==> src/rtl/l2_mshr_alloc.sv <==
`default_nettype none
// ============================================================================
// Module   : l2_mshr_alloc
// Purpose  : MSHR allocation/free tracker for the Spandex L2. It keeps a
//            valid bitmap plus tag/set per entry, grants the lowest free
//            entry, and answers tag/set lookups combinationally. It also
//            drives the add/incr/clear strobes consumed by l2_regs.
// Ports    : clk, rst (async, active-low)
//            alloc_req/alloc_tag/alloc_set -> alloc_gnt/alloc_idx
//            free_valid/free_idx           -> entry release
//            lookup_tag/lookup_set         -> lookup_hit/lookup_hit_idx/
//                                             lookup_set_conflict
//            add_mshr_entry, incr_mshr_cnt, lmem_wr_en_clear_mshr, mshr_i
//            full, empty, free_cnt
// Revision : 1.0 - initial release
// ============================================================================
module l2_mshr_alloc #(
  parameter int N_MSHR    = 16,
  parameter int MSHR_BITS = 4,
  parameter int SET_BITS  = 9,
  parameter int TAG_BITS  = 19
) (
  input  logic                 clk,
  input  logic                 rst,
  input  logic                 alloc_req,
  input  logic [TAG_BITS-1:0]  alloc_tag,
  input  logic [SET_BITS-1:0]  alloc_set,
  output logic                 alloc_gnt,
  output logic [MSHR_BITS-1:0] alloc_idx,
  input  logic                 free_valid,
  input  logic [MSHR_BITS-1:0] free_idx,
  input  logic [TAG_BITS-1:0]  lookup_tag,
  input  logic [SET_BITS-1:0]  lookup_set,
  output logic                 lookup_hit,
  output logic [MSHR_BITS-1:0] lookup_hit_idx,
  output logic                 lookup_set_conflict,
  output logic                 add_mshr_entry,
  output logic                 incr_mshr_cnt,
  output logic                 lmem_wr_en_clear_mshr,
  output logic [MSHR_BITS-1:0] mshr_i,
  output logic                 full,
  output logic                 empty,
  output logic [MSHR_BITS:0]   free_cnt
);

  localparam logic [MSHR_BITS:0] C_CNT_ONE = (MSHR_BITS+1)'(1);
  localparam logic [MSHR_BITS:0] C_CNT_ALL = (MSHR_BITS+1)'(N_MSHR);

  logic [N_MSHR-1:0]    r_valid;
  logic [TAG_BITS-1:0]  r_tag [N_MSHR];
  logic [SET_BITS-1:0]  r_set [N_MSHR];
  // Releases not yet reported to l2_regs because an add won that cycle.
  logic [MSHR_BITS:0]   r_pend_incr;

  logic                 w_free_in_range;
  logic                 w_free_fire;
  logic                 w_alloc_gnt;
  logic                 w_incr;
  logic                 w_full;
  logic [MSHR_BITS:0]   w_free_cnt;
  logic [MSHR_BITS-1:0] w_alloc_idx;
  logic [N_MSHR-1:0]    w_valid_nxt;
  logic                 w_hit;
  logic [MSHR_BITS-1:0] w_hit_idx;
  logic                 w_conflict;

  // When the index width exactly covers the entry count every index is legal.
  generate
    if (N_MSHR == (1 << MSHR_BITS)) begin : g_full_range
      assign w_free_in_range = 1'b1;
    end else begin : g_part_range
      assign w_free_in_range = (int'(free_idx) < N_MSHR);
    end
  endgenerate

  // Free count is a popcount of invalid entries; no separate counter to drift.
  always_comb begin
    w_free_cnt = '0;
    for (int i = 0; i < N_MSHR; i++) begin
      if (!r_valid[i]) w_free_cnt = w_free_cnt + C_CNT_ONE;
    end
  end

  // Lowest-index free entry: scan downward so the last write wins.
  always_comb begin
    w_alloc_idx = '0;
    for (int i = N_MSHR - 1; i >= 0; i--) begin
      if (!r_valid[i]) w_alloc_idx = MSHR_BITS'(i);
    end
  end

  assign w_full      = (w_free_cnt == '0);
  // Strobes are gated by rst so requests are ignored during reset.
  assign w_alloc_gnt = rst && alloc_req && !w_full;
  assign w_free_fire = rst && free_valid && w_free_in_range && r_valid[free_idx];
  // l2_regs gives add priority, so a release coinciding with a grant is deferred.
  assign w_incr      = rst && (w_free_fire || (r_pend_incr != '0)) && !w_alloc_gnt;

  // Allocation and release never target the same entry (one needs it
  // invalid, the other valid), so the order of these updates is irrelevant.
  always_comb begin
    w_valid_nxt = r_valid;
    if (w_free_fire) w_valid_nxt[free_idx] = 1'b0;
    if (w_alloc_gnt) w_valid_nxt[w_alloc_idx] = 1'b1;
  end

  // Parallel lookup against the current state; entries being freed still match.
  always_comb begin
    w_hit      = 1'b0;
    w_hit_idx  = '0;
    w_conflict = 1'b0;
    for (int i = N_MSHR - 1; i >= 0; i--) begin
      if (r_valid[i] && (r_set[i] == lookup_set)) begin
        if (r_tag[i] == lookup_tag) begin
          w_hit     = 1'b1;
          w_hit_idx = MSHR_BITS'(i);
        end else begin
          w_conflict = 1'b1;
        end
      end
    end
  end

  always_ff @(posedge clk or negedge rst) begin
    if (!rst) begin
      r_valid     <= '0;
      r_pend_incr <= '0;
    end else begin
      r_valid <= w_valid_nxt;
      if (w_free_fire && !w_incr) begin
        r_pend_incr <= r_pend_incr + C_CNT_ONE;
      end else if (w_incr && !w_free_fire) begin
        r_pend_incr <= r_pend_incr - C_CNT_ONE;
      end
    end
  end

  // Tag/set payload has no reset; it is qualified by the valid bitmap.
  always_ff @(posedge clk) begin
    if (w_alloc_gnt) begin
      r_tag[w_alloc_idx] <= alloc_tag;
      r_set[w_alloc_idx] <= alloc_set;
    end
  end

  assign alloc_gnt             = w_alloc_gnt;
  assign alloc_idx             = w_alloc_idx;
  assign lookup_hit            = w_hit;
  assign lookup_hit_idx        = w_hit_idx;
  assign lookup_set_conflict   = w_conflict;
  assign add_mshr_entry        = w_alloc_gnt;
  assign incr_mshr_cnt         = w_incr;
  assign lmem_wr_en_clear_mshr = w_free_fire;
  assign mshr_i                = w_free_fire ? free_idx : '0;
  assign full                  = w_full;
  assign empty                 = (w_free_cnt == C_CNT_ALL);
  assign free_cnt              = w_free_cnt;

endmodule
`default_nettype wire

==> config.mk <==
export PLATFORM = ihp-sg13g2
export DESIGN_NAME = l2_mshr_alloc
export DESIGN_NICKNAME = d
export VERILOG_FILES = /design/src/rtl/l2_mshr_alloc.sv
export SDC_FILE = /design/constraint.sdc
export NUM_CORES = 1
export LEC_CHECK = 0
export BUFFER_PORTS_ARGS = -buffer_cell sg13g2_buf_2
export CAP_MARGIN = 20
export CORE_MARGIN = 20
export CORE_UTILIZATION = 30
export CTS_CLUSTER_DIAMETER = 200
export DETAILED_ROUTE_END_ITERATION = 10
export SYNTH_ARGS = -nofsm -noshare
export SYNTH_HDL_FRONTEND = slang
export SYNTH_SLANG_ARGS = --single-unit
==> constraint.sdc <==
create_clock -name clk -period 3.96 [get_ports clk]
set_input_delay 0.792 -clock clk [delete_from_list [all_inputs] [get_ports clk]]
set_output_delay 0.792 -clock clk [all_outputs]
set_load 0.05 [all_outputs]
==> impl_metrics.env, run 1 <==
export IMPL_clk_latency_ps=340
export IMPL_tap_cells=0
export IMPL_period_share=0.964
export IMPL_tritoncts="done"
export IMPL_synth_largest_area_cell="dfrbpq_1"
export IMPL_drv_fanout=1
export IMPL_h_tree_depth=4
export IMPL_final_min_clock_period_ps=3820
export IMPL_setup_viol=0
export IMPL_synth_top_area_frac=0.508
export IMPL_routed_wl_metal4_um=1630
export IMPL_switching_share=0.255
export IMPL_worstMarginPinSlew_ps=492
export IMPL_ys_flop_type="dfrbpq_1"
export IMPL_worstHoldPathType="flip-flop to flip-flop"
export IMPL_grt_pass1_vias=17400
export IMPL_cp_required_ps=3170
export IMPL_worstSetupEndpointType="primary output"
export IMPL_slowest_stage="nand4_1"
export IMPL_fin_cells=2739
export IMPL_yosysWarnings=1
export IMPL_seq_area_mm2=0.0230
export IMPL_netlist_area_mm2=0.0452
export IMPL_fmax_ghz=0.262
export IMPL_placed_cells=2650
export IMPL_startpoint_type="input pin"
export IMPL_r2r_cells=19
export IMPL_p_int_uw=13100
export IMPL_crit_buf_inv=5
export IMPL_totalWireLength_um=102000
export IMPL_die_h_um=428
export IMPL_arrival_ps=3030
export IMPL_rows=101
export IMPL_crit_type="input pin to primary output"
export IMPL_cp_top_family="compound AO/OA/AOI/OAI gates"
export IMPL_cts_buffers=76
export IMPL_coreArea_mm2=0.148
export IMPL_wl_metal3_um=48500
export IMPL_viasPerCell=5.87
export IMPL_finalPower_uw=17600
export IMPL_clk_pin_slew_ps=20
export IMPL_grt_pass1_wl_um=145000
export IMPL_vdd_ir_drop_max_mv=25.3
export IMPL_hold_viol_final=0
export IMPL_die_w_um=428
export IMPL_synth_seq_cells=469
export IMPL_track_usage=0.0714
export IMPL_dr_pass1_iters=5
export IMPL_max_cap_viol_count=0
export IMPL_antenna_cells=0
export IMPL_ctsHoldBuffers=0
export IMPL_maxSlewHeadroom=0.804
export IMPL_start_util=0.305
export IMPL_nFillCells=9163
export IMPL_cp_depth=17
export IMPL_multi_input_area_mm2=0.0197
export IMPL_synthTopCellsByCount="dfrbpq_1 (469), mux2_1 (454), xor2_1 (251), xnor2_1 (228), buf_1 (177)"
export IMPL_pwr_share_clk=0.256
export IMPL_antenna_found_initial=0
export IMPL_timing_critical_path_from="lookup_tag[0]"
export IMPL_comb_power_share=0.256
export IMPL_grt_max_degree=17
export IMPL_worstPathCellList="buf_2, xor2_1, nor4_1, nand4_1, buf_4, nor4_2, buf_2, a22oi_1, o21ai_1, a21oi_2, o21ai_1, a21oi_1, nor2_1, o21ai_1, a22oi_1, buf_2, buf_8"
export IMPL_drt_iter0_markers=736
export IMPL_crit_end="lookup_hit_idx[0]"
export IMPL_drtAntennaViolNets=0
export IMPL_drive_above_1_share=0.0916
export IMPL_critPathMaxFanout=7
export IMPL_rr_startpoint="r_valid[3]"
export IMPL_yosysMostFrequentCell="dfrbpq_1"
export IMPL_vias=16100
export IMPL_route_detailed_drc=0
export IMPL_synthCells=2086
export IMPL_synth_area_per_cell_um2=21.7
export IMPL_p_seq_frac=0.488
export IMPL_place_congestion=0.496
export IMPL_status="finished, violations left"
export IMPL_finClkSkew_ps=29.6
export IMPL_drv_slew=0
export IMPL_ioPinCount=89
export IMPL_gr_total_overflow=0
export IMPL_power_density_mw_per_mm2=335
export IMPL_wire_per_inst_um=37.1
export IMPL_ys_seq_area_frac=0.508
export IMPL_clockBufferDepth=3
export IMPL_violations="fanout limit"
export IMPL_synthTopCellsByArea="dfrbpq_1 (51%), mux2_1 (18%), xor2_1 (8.1%)"
export IMPL_clock_sinks=469
export IMPL_io_buffers=88
export IMPL_synth_distinct_cells=36
export IMPL_nets=2799
export IMPL_cts_root_buffer="buf_16"
export IMPL_leakage_uw=6.29
export IMPL_area_growth_pct=16.6
export IMPL_max_stage_delay_ps=250
export IMPL_die_area_mm2=0.183
export IMPL_rsz0062_at_grt="no"
export IMPL_p_sw_uw=4500
export IMPL_hpwl_um=79000
export IMPL_r2r_setup_slack_ps=510
export IMPL_wl_metal2_um=51600
export IMPL_r2r_end="r_tag[0][14]"
==> cell families after synthesis <==
group,after synthesis,synth area share
XOR/XNOR,479,0.154
flip-flops,469,0.508
multiplexers,459,0.186
AND/OR/NAND/NOR,351,0.0750
buffers and inverters,243,0.0582
AO/OA/AOI/OAI,84,0.0183
other,1,0.000161
==> worst register-to-register path, delay by kind of cell (launching register included) <==
kind	cells	stage delay, ps
buffers and inverters	5	870
and+or+nand+nor	5	720
xor gates and xnor gates	4	700
AOI/OAI and AO/OA	4	590
DFF	1	240
muxes	1	230
==> worst min path at each step <==
stage | start | end | slack (ps) | cells past startpoint
after floorplan | r_pend_incr[3] | r_pend_incr[3] | 270 | 1
after global routing | r_pend_incr[3] | r_pend_incr[3] | 300 | 1
after detailed placement | r_pend_incr[3] | r_pend_incr[3] | 290 | 1
after CTS | r_pend_incr[3] | r_pend_incr[3] | 300 | 1
final | r_pend_incr[2] | r_pend_incr[2] | 290 | 1
after global placement | r_pend_incr[2] | r_pend_incr[2] | 280 | 1
==> layout by cell type, fill, tap and decap left out <==
| cell | netlist | layout |
|---|---|---|
| a21o_1 | 5 | 5 |
| a21oi_1 | 24 | 23 |
| a21oi_2 | 1 | 2 |
| a221oi_1 | 5 | 5 |
| a22oi_1 | 8 | 8 |
| and2_1 | 24 | 24 |
| and3_1 | 5 | 5 |
| and4_1 | 4 | 4 |
| buf_1 | 177 | 195 |
| buf_16 | 13 | 81 |
| buf_2 | 7 | 128 |
| buf_4 | 5 | 19 |
| buf_8 | 22 | 7 |
| dfrbpq_1 | 469 | 469 |
| inv_1 | 19 | 19 |
| mux2_1 | 454 | 454 |
| mux4_1 | 5 | 5 |
| nand2_1 | 49 | 49 |
| nand2b_1 | 18 | 18 |
| nand3_1 | 23 | 23 |
| nand3b_1 | 3 | 3 |
| nand4_1 | 65 | 65 |
| nor2_1 | 35 | 35 |
| nor2_2 | 2 | 2 |
| nor2b_1 | 13 | 13 |
| nor3_1 | 13 | 13 |
| nor3_2 | 1 | 1 |
| nor4_1 | 81 | 71 |
| nor4_2 | 1 | 11 |
| o21ai_1 | 41 | 41 |
| or2_1 | 9 | 9 |
| or3_1 | 4 | 4 |
| or4_1 | 1 | 1 |
| tiehi | 1 | 448 |
| xnor2_1 | 228 | 228 |
| xor2_1 | 251 | 251 |
==> per-stage QoR <==
stage | hold WS [ps] | area [µm²] | setup slack [ps] | utilization | TNS (ps)
2_1_floorplan | 267 | 48500 | 25.6 | - | 0
3_3_place_gp | 281 | 48700 | -15.9 | 0.329 | -18.7
3_5_place_dp | 287 | 48700 | 7.47 | 0.329 | 0
4_1_cts | 296 | 52500 | 4.11 | 0.355 | 0
5_1_grt | 304 | 52700 | 4.53 | 0.356 | 0
6_report | 291 | 52700 | 141 | 0.356 | 0
==> routing by layer <==
| layer | GRT usage | up-vias | part of all wire |
|---|---|---|---|
| Metal1 | - | 8343 | - |
| Metal3 | 0.125 | 202 | 0.48 |
| Metal5 | 0 | - | 0.000059 |
| Metal2 | 0.162 | 7519 | 0.51 |
| Metal4 | 0.00138 | 2 | 0.016 |
==> repair_timing <==
item,CTS,global route
gates resized for setup,2,27
endpoints found under the setup margin,4,7
pin swaps,2,9
setup buffers,4,3
==> final cells by class <==
cell class / instances / area share
tie: 448 / 0.0617
sequential: 469 / 0.436
clock buffer: 82 / 0.0701
inverter: 19 / 0.00196
timing repair buffer: 348 / 0.0568
multi-input combinational: 1373 / 0.374
==> power by group through the flow <==
stage	clock [µW]	sequential, µW	combinational (µW)
after floorplan	0	8430	3750
after global placement	0	8650	4350
after detailed placement	0	8670	4380
after CTS	4530	8620	4490
after global routing	4720	8700	4900
final	4520	8610	4520
==> flip-flops by register name, summed over array words and instances, names as in the netlist <==
signal       cells
r_valid         16
r_pend_incr      5
r_tag          304
r_set          144
(Power assumes the default switching activity.)
==> run 2, diff against run 1 <==
- REMOVE_ABC_BUFFERS: default -> 1
==> run 2 against run 1 <==
Effect of this change:
- the run still ends with fanout limit unresolved
- cell count increased by 0.11%
- die area unchanged
- clock power about the same
- global-route usage decreased by 0.17 points
- maximum frequency increased by 0.63%
- final area increased by 0.18%
- critical path type unchanged
- largest power group unchanged
==> impl_metrics.env, run 2 (synthesis results as in run 1) <==
export IMPL_placed_cells=2649
export IMPL_cts_root_buffer="buf_16"
export IMPL_place_congestion=0.467
export IMPL_grt_max_degree=17
export IMPL_dr_pass1_iters=5
export IMPL_critPathMaxFanout=7
export IMPL_comb_power_share=0.256
export IMPL_worstMarginPinSlew_ps=741
export IMPL_fin_cells=2742
export IMPL_largest_register="r_tag"
export IMPL_die_w_um=428
export IMPL_clk_pin_slew_ps=30
export IMPL_io_buffers=88
export IMPL_gr_total_overflow=0
export IMPL_worstHoldStart="r_pend_incr[2]"
export IMPL_crit_type="input pin to primary output"
export IMPL_top_regs="r_tag: 304 flops, r_set: 144 flops, r_valid: 16 flops"
export IMPL_nets=2802
export IMPL_drv_fanout=1
export IMPL_p_int_uw=13100
export IMPL_min_path_cells=1
export IMPL_r2r_cells=20
export IMPL_period_share=0.958
export IMPL_worstSetupEndpointType="primary output"
export IMPL_wire_per_inst_um=36.4
export IMPL_ctsHoldBuffers=0
export IMPL_final_common_cell="dfrbpq_1"
export IMPL_leakage_uw=6.28
export IMPL_drive_above_1_share=0.0937
export IMPL_drt_iter0_markers=761
export IMPL_r2r_end="r_tag[4][14]"
export IMPL_cts_buffers=76
export IMPL_hold_path_end="r_pend_incr[2]"
export IMPL_p_seq_frac=0.487
export IMPL_switching_share=0.251
export IMPL_wl_metal2_um=52100
export IMPL_arrival_ps=3000
export IMPL_slowest_stage="buf_2"
export IMPL_viasPerCell=5.91
export IMPL_final_min_clock_period_ps=3800
export IMPL_max_cap_viol_count=0
export IMPL_totalWireLength_um=99800
export IMPL_pwr_share_clk=0.256
export IMPL_h_tree_depth=4
export IMPL_clk_latency_ps=330
export IMPL_clock_sinks=469
export IMPL_area_growth_pct=16.8
export IMPL_largest_register_ffs=304
export IMPL_tritoncts="done"
export IMPL_setup_viol=0
export IMPL_worstHoldPathType="flip-flop to flip-flop"
export IMPL_vias=16200
export IMPL_vdd_ir_drop_max_mv=17.8
export IMPL_start_util=0.305
export IMPL_r2r_setup_slack_ps=540
export IMPL_die_h_um=428
export IMPL_tns_ps=0
export IMPL_nFillCells=9138
export IMPL_ioPinCount=89
export IMPL_worstPathCellList="buf_2, buf_2, xor2_1, nor4_1, nand4_1, buf_1, nor4_1, buf_1, nor2b_1, buf_1, nor2_1, nand3_1, a21oi_1, nor2_1, buf_2"
export IMPL_route_detailed_drc=0
export IMPL_clockBufferDepth=3
export IMPL_grt_pass1_vias=17300
export IMPL_die_area_mm2=0.183
export IMPL_drtAntennaViolNets=0
export IMPL_rr_startpoint="r_valid[3]"
export IMPL_max_stage_delay_ps=230
export IMPL_violations="fanout limit"
export IMPL_finalPower_uw=17600
export IMPL_p_sw_uw=4410
export IMPL_wl_metal3_um=45900
export IMPL_fmax_ghz=0.263
export IMPL_cp_required_ps=3170
export IMPL_layout_common_cells="dfrbpq_1 (469), mux2_1 (454), tiehi (448), xor2_1 (251), xnor2_1 (228)"
export IMPL_antenna_cells=0
export IMPL_power_density_mw_per_mm2=332
export IMPL_startpoint_type="input pin"
export IMPL_maxSlewHeadroom=0.705
export IMPL_drv_slew=0
export IMPL_routed_wl_metal4_um=1830
export IMPL_coreArea_mm2=0.148
export IMPL_status="finished, violations left"
export IMPL_rows=101
export IMPL_finClkSkew_ps=12.3
export IMPL_antenna_found_initial=1
export IMPL_hold_viol_final=0
export IMPL_hpwl_um=76200
export IMPL_grt_pass1_wl_um=142000
export IMPL_tap_cells=0
export IMPL_track_usage=0.0697
run 2: area by class of cell:
class / count / area (µm²) / area share
Timing Repair Buffer: 351 / 3040 / 0.0576
Multi-Input combinational cell: 1373 / 19800 / 0.374
Sequential cell: 469 / 23000 / 0.435
Tie cell: 448 / 3250 / 0.0615
Clock buffer: 82 / 3700 / 0.0700
Inverter: 19 / 103 / 0.00196
run 2: how the worst max path moves through the flow:
stage,from,end,slack [ps]
3_5_place_dp,lookup_tag[9],lookup_hit_idx[0],-40
6_report,lookup_tag[2],lookup_hit_idx[2],160
3_3_place_gp,lookup_tag[4],lookup_set_conflict,-60
4_1_cts,lookup_tag[6],lookup_set_conflict,1
5_1_grt,r_valid[3],alloc_gnt,-10
2_1_floorplan,r_valid[2],r_set[6][0],-600
run 2: power by group through the flow:
| stage | clock [µW] | combinational [µW] | sequential [µW] |
|---|---|---|---|
| after floorplan | 0 | 3290 | 8470 |
| after global placement | 0 | 4340 | 8600 |
| after detailed placement | 0 | 4370 | 8620 |
| after CTS | 4500 | 4420 | 8570 |
| after global routing | 4680 | 4900 | 8650 |
| final | 4500 | 4500 | 8560 |
run 2: metrics by stage:
step	setup slack, ps	cell area, µm²	utilization	hold slack (ps)
floorplan	-604	45900	-	267
finish	164	52800	0.357	289
detailed placement	-43.5	48800	0.330	285
global route	-12.6	52800	0.357	305
global placement	-57.3	48800	0.330	281
CTS	1.02	52600	0.355	292
run 2: critical path: cells and delay by family:
kind | cells | cell delay [ps]
simple gates | 7 | 1020
buf+inv | 6 | 1020
compound gates | 1 | 50
xor+xnor | 1 | 110
run 2: routing by layer:
metal / GRT usage / vias to the layer above / part of all wire
Metal5: 0 / - / 0.00010
Metal4: 0.000227 / 4 / 0.018
Metal3: 0.117 / 246 / 0.46
Metal2: 0.166 / 7615 / 0.52
Metal1: - / 8341 / -
run 2: repair_timing:
action | CTS | global route
endpoints found under the setup margin | 6 | 7
setup buffers | 1 | 10
pin swaps | 2 | 9
resized for setup | 5 | 21
